File: src/rtl/snn_inference_ctrl.sv
// Sequences one spiking-network inference: clear, run N timesteps, scan the class counters, present the winner.
// Winner is the lowest index holding the maximum count; tie_o flags that a later class matched it.
module snn_inference_ctrl #(
  parameter int NUM_CLASSES = 10,
  parameter int COUNT_W     = 8,
  parameter int STEP_W      = 8,
  parameter int CLASS_W     = 4
) (
  input  logic               clk_i,
  input  logic               rst_ni,
  input  logic               start_i,
  input  logic [STEP_W-1:0]  num_steps_i,
  output logic               busy_o,
  output logic               net_clear_o,
  output logic               net_en_o,
  output logic [STEP_W-1:0]  step_o,
  output logic [CLASS_W-1:0] count_sel_o,
  input  logic [COUNT_W-1:0] count_i,
  output logic               result_valid_o,
  input  logic               result_ready_i,
  output logic [CLASS_W-1:0] result_class_o,
  output logic [COUNT_W-1:0] result_count_o,
  output logic               tie_o
);

  typedef enum logic [2:0] {
    S_IDLE,
    S_CLEAR,
    S_RUN,
    S_SCAN,
    S_DONE
  } state_t;

  localparam logic [CLASS_W-1:0] LAST_SEL = CLASS_W'(NUM_CLASSES - 1);

  state_t               state_q;
  logic [STEP_W-1:0]    n_q;
  logic [STEP_W-1:0]    step_q;
  logic [CLASS_W-1:0]   sel_q;
  logic [CLASS_W-1:0]   idx_q;
  logic [COUNT_W-1:0]   max_q;
  logic                 tie_q;
  logic                 busy_q;
  logic                 net_clear_q;
  logic                 net_en_q;
  logic                 valid_q;
  logic [CLASS_W-1:0]   res_class_q;
  logic [COUNT_W-1:0]   res_count_q;
  logic                 res_tie_q;

  logic [COUNT_W-1:0]   max_d;
  logic [CLASS_W-1:0]   idx_d;
  logic                 tie_d;

  // Running arg-max over the counter currently selected by sel_q.
  always_comb begin
    max_d = max_q;
    idx_d = idx_q;
    tie_d = tie_q;
    if (sel_q == '0) begin
      max_d = count_i;
      idx_d = '0;
      tie_d = 1'b0;
    end else if (count_i > max_q) begin
      max_d = count_i;
      idx_d = sel_q;
      tie_d = 1'b0;
    end else if (count_i == max_q) begin
      tie_d = 1'b1;
    end
  end

  always_ff @(posedge clk_i or negedge rst_ni) begin
    if (!rst_ni) begin
      state_q     <= S_IDLE;
      n_q         <= '0;
      step_q      <= '0;
      sel_q       <= '0;
      idx_q       <= '0;
      max_q       <= '0;
      tie_q       <= 1'b0;
      busy_q      <= 1'b0;
      net_clear_q <= 1'b0;
      net_en_q    <= 1'b0;
      valid_q     <= 1'b0;
      res_class_q <= '0;
      res_count_q <= '0;
      res_tie_q   <= 1'b0;
    end else begin
      case (state_q)
        S_IDLE: begin
          if (start_i) begin
            state_q     <= S_CLEAR;
            n_q         <= num_steps_i;
            busy_q      <= 1'b1;
            net_clear_q <= 1'b1;
          end
        end
        S_CLEAR: begin
          net_clear_q <= 1'b0;
          step_q      <= '0;
          sel_q       <= '0;
          if (n_q != '0) begin
            state_q  <= S_RUN;
            net_en_q <= 1'b1;
          end else begin
            state_q <= S_SCAN;
          end
        end
        S_RUN: begin
          // Compare against N-1 so the full-scale count never needs a wider step register.
          if (step_q == n_q - STEP_W'(1)) begin
            state_q  <= S_SCAN;
            net_en_q <= 1'b0;
            step_q   <= '0;
            sel_q    <= '0;
          end else begin
            step_q <= step_q + STEP_W'(1);
          end
        end
        S_SCAN: begin
          max_q <= max_d;
          idx_q <= idx_d;
          tie_q <= tie_d;
          if (sel_q == LAST_SEL) begin
            state_q     <= S_DONE;
            sel_q       <= '0;
            valid_q     <= 1'b1;
            res_class_q <= idx_d;
            res_count_q <= max_d;
            res_tie_q   <= tie_d;
          end else begin
            sel_q <= sel_q + CLASS_W'(1);
          end
        end
        S_DONE: begin
          if (result_ready_i) begin
            state_q <= S_IDLE;
            valid_q <= 1'b0;
            busy_q  <= 1'b0;
          end
        end
        default: begin
          state_q <= S_IDLE;
        end
      endcase
    end
  end

  assign busy_o         = busy_q;
  assign net_clear_o    = net_clear_q;
  assign net_en_o       = net_en_q;
  assign step_o         = step_q;
  assign count_sel_o    = sel_q;
  assign result_valid_o = valid_q;
  assign result_class_o = res_class_q;
  assign result_count_o = res_count_q;
  assign tie_o          = res_tie_q;

  a_clear_en_exclusive: assert property (
    @(posedge clk_i) disable iff (!rst_ni) !(net_en_o && net_clear_o));

endmodule

File: config.mk
export PLATFORM = asap7
export DESIGN_NAME = snn_inference_ctrl
export DESIGN_NICKNAME = d
export VERILOG_FILES = /design/src/rtl/snn_inference_ctrl.sv
export SDC_FILE = /design/constraint.sdc
export NUM_CORES = 1
export LEC_CHECK = 0
export BUFFER_PORTS_ARGS = -buffer_cell BUFx2_ASAP7_75t_R
export CORE_ASPECT_RATIO = 1.75
export CORE_MARGIN = 0.5
export CORE_UTILIZATION = 60
export CORNER = WC
export DETAILED_ROUTE_END_ITERATION = 12
export GPL_TIMING_DRIVEN = 0
export PLACE_DENSITY = 0.84
export SYNTH_ARGS = -nofsm -noshare
export SYNTH_HDL_FRONTEND = slang
export SYNTH_SLANG_ARGS = --single-unit
File: constraint.sdc
# times in ps, capacitances in fF
create_clock -name clk_i -period 1392 [get_ports clk_i]
set_input_delay 69.6 -clock clk_i [delete_from_list [all_inputs] [get_ports clk_i]]
set_output_delay 69.6 -clock clk_i [all_outputs]
set_load 1 [all_outputs]
After elaboration in Yosys (flattened, before gate mapping)
Index checks and enable logic that the tools add are counted.
{"block": "word_totals", "out_inout_bits": 29, "reg_bits": 53, "wordCells": 73, "input_bits": 20}
{"block": "op_classes", "eq_ne": 12, "n_reduce_logical": 16, "n_mux": 27, "order_cmp": 1, "add_sub_neg": 3}
{"cell": "$mux 8", "n": 3}
{"cell": "$eq 8x8->1", "n": 2}
{"cell": "$mux 4", "n": 4}
{"cell": "$pmux 8 s2", "n": 1}
{"cell": "$pmux 3 s5", "n": 1}
{"cell": "$mux 3", "n": 4}
{"cell": "$pmux 4 s3", "n": 1}
{"cell": "$ne 2x2->1 const B", "n": 5}
{"cell": "$mux 1", "n": 9}
{"cell": "$reduce_and 3->1", "n": 3}
{"cell": "$add 8x1->8 const B", "n": 1}
{"cell": "$gt 8x8->1", "n": 1}
{"cell": "$pmux 1 s2", "n": 4}
{"cell": "$reduce_and 2->1", "n": 4}
{"cell": "$reduce_bool 2->1", "n": 4}
{"cell": "$reduce_bool 8->1", "n": 1}
{"cell": "$sub 8x1->8 const B", "n": 1}
{"cell": "$eq 3x2->1 const B", "n": 2}
{"cell": "$add 4x1->4 const B", "n": 1}
{"cell": "$eq 4x4->1 const B", "n": 1}
{"cell": "$logic_not 4->1", "n": 1}
{"cell": "$reduce_and 4->1", "n": 1}
{"cell": "$eq 3x1->1 const B", "n": 1}
{"cell": "$eq 3x3->1 const B", "n": 1}
{"cell": "2 further kinds", "n": 2}

Depth between registers and ports, before layout
Gate-level depths: netlist of run 1.
{"block": "depth", "ltp_word": 4, "depth_mapped": 8, "ltp_nobuf": 6}

Worst setup path before layout of run 1
OpenSTA, ideal clock, no wires.
{"block": "synth_path", "path_type": "register to register", "from": "register max_q[7]", "to": "register max_q[6]", "stages_incl_launch_ff": 8, "setup_ps": 34.0, "path_buffers": 1, "setup_slack_ps": 913.0, "required_ps": 1358.0, "t_arrival_ps": 445.0, "period_less_slack_ps": 479.0, "cell_sequence": "DFFASRHQNx1 XNOR2x1 OR5x1 AO21x1 AO211x2 BUFx12f NAND2x1 OA21x2"}
{"block": "synth_via", "elab_chain_len": 3}
{"element": "start: declaration", "line": "41", "text": "logic [COUNT_W-1:0] max_q;"}
{"element": "start signal: assignment", "line": "122", "text": "max_q <= max_d;"}
{"element": "$gt 8x8->1", "line": "64", "text": "end else if (count_i > max_q) begin"}
{"element": "$mux 8", "line": "64"}
{"element": "$mux 8", "line": "60", "text": "if (sel_q == '0) begin"}
Every way passes these cells.
A chain may end at the register's enable or synchronous reset.

Final worst setup path of run 1
{"block": "layout_path", "from": "register max_q[7]", "to": "register max_q[5]"}
The elaborated chain is that of the path after synthesis.

==> results_dict.tcl, run 1 <==
set metrics [dict create \
    ys_seq_area_share_pct 43.8 \
    fillerInstances 401 \
    switching_share_pct 39.8 \
    maxSlewHeadroom_pct 61.7 \
    rsz0062_at_grt "false" \
    cellPowerDensity_mw_per_mm2 3430 \
    crit_path_max_fanout 10 \
    final_cells 502 \
    rows 42 \
    cts_sinks 53 \
    path_class "reg2reg" \
    dr_wl_m4_um 54 \
    wl_m3_um 466 \
    hold_end "n_q[2]" \
    synth_cells 308 \
    fp.dieW_um 7.61 \
    fin_util_pct 74.9 \
    areaGrowthSynthToFinish_pct 20.8 \
    drtIter0Drc 73 \
    overflow 0 \
    clockBufferDepth 2 \
    synthesis.area_um2 45.9 \
    portBuffers 48 \
    crit_arrival_ps 572 \
    pwr-share-clk_pct 10.6 \
    cp-start-kind "flop" \
    layout_min_cycle_time_ps 510 \
    final-setup-viol-count 0 \
    p_seq_share_pct 33.0 \
    p_leak_nw 529 \
    cp_slowest_cell "DFFASRHQNx1" \
    yosysTopAreaCellShare_pct 43.8 \
    cts_setup_buffers 0 \
    synth_common_cells "53 x DFFASRHQNx1, 35 x INVx1, 25 x AO21x1, 24 x OA21x2, 21 x NOR2x1" \
    grtUsageTotal_pct 10.6 \
    avgRoutedWirePerCell_um 1.55 \
    final_nets 437 \
    ant_nets 0 \
    drt-m2-wl_um 237 \
    numCtsBuffers 5 \
    dieHeight_um 12.6 \
    post-route-period-util_pct 36.6 \
    root_buffer "BUFx4" \
    synth-seq-cells 53 \
    max_stage_delay_ps 127 \
    worstHoldPathCells 2 \
    htreeDepth 2 \
    synth_top_area_cell "DFFASRHQNx1" \
    grt_max_degree 31 \
    via_per_inst 6.19 \
    highest_layer "M5" \
    cts_tree "done" \
    synth_cell_types 39 \
    die_area_um2 95.7 \
    diodes 0 \
    power_mw 0.190 \
    synth_ff_type "DFFASRHQNx1" \
    hp-start "num_steps_i[2]" \
    r2r-start "max_q[7]" \
    grt_pass1_vias 2959 \
    syn_area_per_cell_um2 0.149 \
    pwr-share-comb_pct 56.3 \
    status "complete, no violations" \
    p_int_mw 0.114 \
    fin_worst_skew_ps 6.49 \
    initial_utilization_pct 62.0 \
    gp_congestion 0.527 \
    worstMarginPinSlew_ps 123 \
    reg2reg_depth 7 \
    core_area_um2 74.1 \
    finalSetupTns_ps 0 \
    cp.required_ps 1454 \
    peakVddDrop_mv 1.25 \
    max_freq_mhz 1960 \
    route.detailed.drc 0 \
    holdWs_ps 4.82 \
    switching_power_mw 0.0756 \
    hold_violations 0 \
    yosysMostFrequentCell "DFFASRHQNx1" \
    io_pins 49 \
    dpl.hpwl_um 617 \
    worstReg2RegEnd "max_q[5]" \
    cap_violations 0 \
    synth.area.top_cells "DFFASRHQNx1 44%, OA21x2 5.3%, AO21x1 4.8%" \
    grt_pass1_wl_mm 1.30 \
    drt-total-wl_um 779 \
    hp-class "in2reg" \
    insertion_delay_ps 87 \
    dp_cells 493 \
    synth_async_sr_flop_share_pct 100 \
    yosys_warnings 1 \
    vias 3108 \
    crit_chain "XNOR2x1 -> OR5x1 -> AO21x1 -> AO211x2 -> BUFx12f -> NAND2x1 -> OA21x2" \
    reg2reg_slack_ps 882 \
    drive_gt1_share_pct 33.7 \
    drt-pass1-iter-count 3 \
    final_max_slew_viol_count 0 \
    path_clk_slew_ps 46 \
    critPathCaptureType "flop" \
]
[how the worst max path moves through the flow]
stage	start	end	slack, ps	cells past startpoint
2_1_floorplan	max_q[7]	max_q[6]	913	7
3_3_place_gp	max_q[7]	max_q[6]	893	7
3_5_place_dp	max_q[7]	max_q[5]	889	7
4_1_cts	max_q[7]	max_q[5]	882	7
5_1_grt	max_q[7]	max_q[6]	873	7
6_report	max_q[7]	max_q[5]	882	7
[power groups by stage]
stage | registers [mW] | clock network (mW) | logic, mW
CTS | 0.0629 | 0.0204 | 0.107
global route | 0.0639 | 0.0213 | 0.112
global placement | 0.0637 | 0 | 0.105
finish | 0.0628 | 0.0202 | 0.107
floorplan | 0.0622 | 0 | 0.0910
detailed placement | 0.0638 | 0 | 0.107
[logic make-up (layout without fill, tap and decap cells)]
logic type,count (synthesis),count (layout),share of synthesized area (%)
compound gates,94,94,23.6
xor+xnor,20,20,7.18
fa+ha+maj,1,1,0.286
buf+inv,52,110,7.05
flops,53,53,43.8
other cells,1,53,0.0953
simple gates,87,87,18.0
[sequential cells by signal (all words and copies together), names as in the netlist]
| signal | count |
|---|---|
| result_valid_o | 1 |
| result_class_o | 4 |
| busy_o | 1 |
| tie_o | 1 |
| idx_q | 4 |
| net_clear_o | 1 |
| state_q | 3 |
| step_o | 8 |
| max_q | 8 |
| tie_q | 1 |
| n_q | 8 |
| net_en_o | 1 |
| result_count_o | 8 |
| count_sel_o | 4 |
[stage by stage]
stage,cell area (µm²),setup WS (ps)
after floorplan,48.2,913
after global placement,54.1,893
after detailed placement,54.5,889
after CTS,55.5,882
after global routing,55.5,873
final,55.5,882
[metal layers]
layer,track usage (%),up-vias
M7,0,-
M6,0,0
M5,3.16,0
M4,2.19,28
M3,25.6,148
M2,20.0,1725
M1,-,1207
[worst max-delay path: cells and delay by family, from the launching register on]
kind                      cells  cell delay, ps
buffers and inverters         1              42
and+or+nand+nor               2             113
xor gates and xnor gates      1              50
DFF                           1             127
AOI/OAI and AO/OA             3             151
[layout make-up]
type | count | area, µm² | share of cell area, %
inverters | 36 | 1.59 | 2.87
flip-flops and latches | 53 | 20.1 | 36.2
plain buffers | 16 | 1.65 | 2.97
repair buffers | 50 | 3.91 | 7.05
well taps | 84 | 2.45 | 4.42
clock buffers | 6 | 0.714 | 1.29
tie cells | 53 | 2.32 | 4.18
multi-input cells | 202 | 22.5 | 40.6
clock inverters | 2 | 0.204 | 0.368
[timing repair]
action,in CTS,in global routing
hold buffers,1,0
gates resized for setup,0,0
endpoints found under the setup margin,0,0
hold endpoints to repair,23,0
[cells in the final DEF (no fill, tap or decap), drive strengths merged, types with 9 or more instances in the layout]
| cell type | count |
|---|---|
| NAND2 | 12 |
| XNOR2 | 15 |
| BUF | 72 |
| AOI21 | 10 |
| AO21 | 25 |
| AND2 | 19 |
| INV | 38 |
| TIEHI | 53 |
| AO221 | 9 |
| NOR2 | 21 |
| OA21 | 24 |
| AND3 | 12 |
| DFFASRHQN | 53 |
(Power assumes the default switching activity.)
==> run 2: changes to the inputs <==
Settings changed: CORE_UTILIZATION 60 to 58, PLACE_DENSITY 0.84 to 0.82.
Clock period 1392 ps to 498 ps, I/O delays scaled along.
==> run 2 against run 1 <==
Effect of this change: via count increased by 7.0%; first-iteration DRC count up 2.7%; flip-flop and latch count is the same; wire length up 10%; worst setup slack got worse by 870 ps; global-route usage increased by 0.82 points; maximum frequency increased by 4.3%; die area is 3.1% higher; non-clock buffer count is 45 higher; clock skew up 0.50 ps; critical path type unchanged.
==> results_dict.tcl, run 2 (synthesized netlist as in run 1, its figures left out) <==
set metrics [dict create \
    cts_sinks 53 \
    grt_max_degree 31 \
    hp-start "count_i[4]" \
    power_mw 0.541 \
    cp-start-kind "flop" \
    p_int_mw 0.326 \
    p_leak_nw 572 \
    cellPowerDensity_mw_per_mm2 9220 \
    grtUsageTotal_pct 11.4 \
    layout_min_cycle_time_ps 489 \
    holdWs_ps 4.16 \
    drive_gt1_share_pct 40.2 \
    drt-pass1-iter-count 4 \
    diodes 0 \
    root_buffer "BUFx4" \
    worstMarginPinSlew_ps 159 \
    htreeDepth 2 \
    initial_utilization_pct 59.5 \
    peakVddDrop_mv 3.71 \
    p_seq_share_pct 31.4 \
    max_freq_mhz 2040 \
    fin_worst_skew_ps 6.99 \
    layout_common_cells "97 x BUFx2, 53 x DFFASRHQNx1, 53 x TIEHIx1" \
    hold_violations 0 \
    pwr-share-clk_pct 9.7 \
    switching_power_mw 0.215 \
    final_max_slew_viol_count 0 \
    path_class "reg2reg" \
    crit_path_max_fanout 10 \
    critPathCaptureType "flop" \
    r2r-start "max_q[5]" \
    path_clk_slew_ps 43 \
    final_cells 549 \
    cp-startpoint "max_q[5]" \
    core_area_um2 77.1 \
    final-setup-viol-count 0 \
    maxSlewHeadroom_pct 50.2 \
    route.detailed.drc 0 \
    numCtsBuffers 5 \
    dpl_cell_area_um2 54.5 \
    io_pins 49 \
    drtIter0Drc 75 \
    pwr-share-comb_pct 58.9 \
    drt-total-wl_um 860 \
    vias 3325 \
    rows 43 \
    cts_resized 0 \
    gp_congestion 0.535 \
    post-route-period-util_pct 98.2 \
    final_nets 482 \
    dpl.hpwl_um 644 \
    overflow 0 \
    clockBufferDepth 2 \
    switching_share_pct 39.8 \
    status "complete, no violations" \
    via_per_inst 6.06 \
    grt_pass1_wl_mm 1.43 \
    rsz0062_at_grt "false" \
    avgRoutedWirePerCell_um 1.57 \
    dp_cells 495 \
    final_common_cell "BUFx2" \
    cp.required_ps 557 \
    finalSetupTns_ps 0 \
    ant_nets 0 \
    final_area_um2 58.7 \
    cts_tree "done" \
    die_area_um2 98.6 \
    hp-class "in2reg" \
    portBuffers 48 \
    dieHeight_um 12.8 \
    grt_pass1_vias 3304 \
    crit_arrival_ps 548 \
    fp.dieW_um 7.73 \
    insertion_delay_ps 86 \
    cap_violations 0 \
    reg2reg_slack_ps 9 \
    areaGrowthSynthToFinish_pct 27.9 \
]
run 2: changes by cell type in the layout (fill, tap and decap cells not counted):
cell | before | now
BUFx8 | 0 | 1
INVx6 | 1 | 0
INVx3 | 0 | 1
BUFx10 | 1 | 0
BUFx2 | 53 | 97
BUFx3 | 8 | 9
run 2: through the flow:
stage	worst slack [ps]	utilization [%]
4_1_cts	2.90	75.5
3_3_place_gp	-1.51	70.3
2_1_floorplan	19.0	-
3_5_place_dp	-5.06	70.7
5_1_grt	2.75	76.2
6_report	8.95	76.2
run 2: path summary, 6_finish.rpt:
kind / to / cells after the start
worst min register to register: result_class_o[1] / 1
worst max register to register: max_q[6] / 7
worst max-delay path: max_q[6] / 7
max in group asynchronous: n_q[1] / 5
worst min-delay path: max_q[4] / 3
min in group asynchronous: result_count_o[3] / 5
run 2: area by class of cell:
class | count | area, µm²
Clock inverter | 2 | 0.160
Tie cell | 53 | 2.32
Timing Repair Buffer | 95 | 7.20
Multi-Input combinational cell | 202 | 22.5
Buffer | 16 | 1.65
Fill cell | 386 | 18.4
Tap cell | 86 | 2.51
Clock buffer | 6 | 0.685
Inverter | 36 | 1.59
Sequential cell | 53 | 20.1
run 2: power by group through the flow:
stage / clock network (mW) / registers (mW) / logic (mW)
2_1_floorplan: 0 / 0.174 / 0.254
3_3_place_gp: 0 / 0.178 / 0.294
3_5_place_dp: 0 / 0.179 / 0.299
4_1_cts: 0.0533 / 0.172 / 0.312
5_1_grt: 0.0564 / 0.172 / 0.333
6_report: 0.0525 / 0.170 / 0.319
run 2: what timing repair did:
action / in CTS / in global routing
hold buffers: 34 / 3
gates cloned: 0 / 0
hold endpoints to repair: 41 / 3
endpoints found under the setup margin: 2 / 15
setup buffers: 5 / 4
run 2: critical path, cell delays in order (launching register included):
cell	delay [ps]
DFFASRHQNx1	113
AND2x2	46
OR5x1	95
AO21x1	51
AO211x2	64
BUFx12f	43
NAND2x1	16
OA21x2	32
run 2: layer usage:
layer	global-route usage, %	vias to the layer above	share of wire (%)	routed length (µm)
M7	0	-	0	0
M6	0	0	0	0
M5	3.13	0	2.6	22
M4	2.16	29	5.6	48
M3	28.9	155	62	530
M2	20.2	1843	30	259
M1	-	1298	-	-
==> run 3: changes to the inputs <==
Settings changed: ABC_AREA set to 1, CORE_UTILIZATION 58 to 40, CTS_CLUSTER_SIZE set to 12, PLACE_DENSITY 0.82 to unset.
==> run 3 against run 2 <==
Effect of this change: cell area rose by 14%; wire length rose by 23%; clock-buffer cell count fell by 1; largest power group unchanged.
==> results_dict.tcl, run 3 <==
set metrics [dict create \
    p_leak_nw 648 \
    numCtsBuffers 5 \
    dpl_cell_area_um2 63.4 \
    grtUsageTotal_pct 8.46 \
    setup_slack_ps 16.9 \
    crit_buf_inv 2 \
    fillerInstances 756 \
    power_mw 0.624 \
    max_stage_delay_ps 102 \
    gp_congestion 0.525 \
    final-setup-viol-count 0 \
    diodes 0 \
    reg2reg_depth 10 \
    areaGrowthSynthToFinish_pct 24.2 \
    hold_violations 0 \
    core_area_um2 131 \
    path_clk_slew_ps 46 \
    die_area_um2 160 \
    dieHeight_um 16.4 \
    root_buffer "BUFx4" \
    crit_arrival_ps 539 \
    synth-seq-cells 53 \
    yosys_warnings 1 \
    cp.required_ps 556 \
    synth.area.top_cells "DFFASRHQNx1 37%, AOI21x1 10%, NOR2x1 8.3%" \
    critPathCaptureType "flop" \
    synth_cell_types 32 \
    synth_cells 411 \
    path_class "reg2reg" \
    post-route-period-util_pct 96.6 \
    synth_common_cells "63 x INVx1, 53 x DFFASRHQNx1, 51 x NOR2x1, 48 x AOI21x1, 46 x NAND2x1" \
    maxSlewHeadroom_pct 44.6 \
    cp-start-kind "flop" \
    worstMarginPinSlew_ps 177 \
    peakVddDrop_mv 2.18 \
    cts_sinks 53 \
    cap_violations 0 \
    ys_seq_area_share_pct 37.2 \
    holdWs_ps 8.04 \
    via_per_inst 5.56 \
    synth_ff_type "DFFASRHQNx1" \
    layout_min_cycle_time_ps 481 \
    clockBufferDepth 2 \
    drtIter0Drc 34 \
    hp-class "in2reg" \
    layout_common_cells "91 x BUFx2, 63 x INVx1, 53 x DFFASRHQNx1, 53 x TIEHIx1, 50 x NOR2x1" \
    max_freq_mhz 2080 \
    dr_wl_m4_um 41 \
    crit_path_max_fanout 8 \
    initial_utilization_pct 41.1 \
    final_area_um2 67.1 \
    cts_tree "done" \
    grt_max_degree 29 \
    synth_async_sr_flop_share_pct 100 \
    vias 3722 \
    reg2reg_slack_ps 17 \
    crit_chain "BUFx6f -> NAND2x2 -> NOR2x2 -> NAND3x1 -> NAND3x1 -> INVx2 -> NOR2x1 -> NAND3x2 -> NAND2x2 -> AOI21x1" \
    yosysTopAreaCellShare_pct 37.2 \
    pre_cts_ws_ps -3.76 \
    wl_m3_um 646 \
    cp.depth 10 \
    drive_gt1_share_pct 30.6 \
    rsz0062_at_grt "false" \
    path_delay_family "simple AND/OR/NAND/NOR gates" \
    final_common_cell "BUFx2" \
    final_max_slew_viol_count 0 \
    dpl.hpwl_um 815 \
    fp.dieW_um 9.78 \
    overflow 0 \
    synthesis.area_um2 54.0 \
    grt_pass1_vias 3754 \
    status "complete, no violations" \
    ant_nets 0 \
    insertion_delay_ps 88 \
    portBuffers 48 \
    syn_area_per_cell_um2 0.131 \
    avgRoutedWirePerCell_um 1.58 \
    fin_worst_skew_ps 7.02 \
    grt_pass1_wl_mm 1.72 \
    drt-total-wl_mm 1.06 \
    yosysMostFrequentCell "INVx1" \
    synth_top_area_cell "DFFASRHQNx1" \
    final_nets 577 \
    worstHoldPathCells 5 \
    cellPowerDensity_mw_per_mm2 9300 \
    io_pins 49 \
    rows 56 \
    drt-m2-wl_um 348 \
    htreeDepth 2 \
    cp_slowest_cell "DFFASRHQNx1" \
    drt-pass1-iter-count 2 \
    route.detailed.drc 0 \
]
==> run 3: cell type report <==
type                    count  area (µm²)  share of cell area [%]
inverters                  71        3.24                    4.82
clock inverters             3       0.262                   0.391
multi-input cells         269        29.2                    43.5
clock buffers               5       0.510                   0.760
well taps                 112        3.27                    4.87
tie cells                  53        2.32                    3.45
plain buffers              17        1.52                    2.26
flip-flops and latches     53        20.1                    29.9
repair buffers             87        6.69                    9.97
==> run 3: power breakdown <==
group / internal (mW) / switching (mW) / total (mW)
combinational: 0.166 / 0.240 / 0.406
sequential: 0.138 / 0.0282 / 0.166
clock: 0.0170 / 0.0340 / 0.0510
==> run 3: worst paths after layout <==
path / end / start
setup / recovery: step_o[0] / n_q[0]
hold / removal: result_count_o[3] / count_i[3]
setup reg to reg: step_o[0] / n_q[0]
hold reg to reg: net_en_o / net_en_o
max in group asynchronous: count_sel_o[3] / rst_ni
min in group asynchronous: max_q[5] / rst_ni
==> run 3: cell families (layout without fill, tap and decap cells) <==
| family | Yosys count | after routing | synth area share [%] |
|---|---|---|---|
| simple gates | 157 | 157 | 29.3 |
| compound gates | 94 | 94 | 19.5 |
| buf+inv | 88 | 183 | 8.77 |
| flops | 53 | 53 | 37.2 |
| xor+xnor | 15 | 15 | 4.45 |
| fa+ha+maj | 3 | 3 | 0.729 |
| other cells | 1 | 53 | 0.0810 |
==> run 3: worst min-delay path: stages <==
cell     delay, ps
BUFx2           26
INVx1           19
OAI21x1         15
NAND2x1         24
AOI21x1         17
==> run 3: repair_timing <==
item                       4_1_cts  5_1_grt
gates resized for setup          1        2
hold buffers                    29        0
hold endpoints to repair        45        0
setup buffers                    3        6
setup endpoints to repair        4       21
pin swaps                        1        0
==> run 3: routing by layer <==
metal,part of all wire [%],GRT usage (%),vias to the layer above
M1,-,-,1518
M2,33,14.9,2085
M3,61,21.7,97
M4,3.9,1.60,22
M5,2.1,2.07,0
M6,0,0,0
M7,0,0,-
==> run 3: through the flow <==
| stage | instances | util [%] | TNS, ps |
|---|---|---|---|
| after floorplan | 463 | - | 0 |
| after global placement | 623 | 48.0 | -8.65 |
| after detailed placement | 624 | 48.2 | -4.87 |
| after CTS | 664 | 50.7 | 0 |
| after global routing | 670 | 51.1 | 0 |
| final | 670 | 51.1 | 0 |
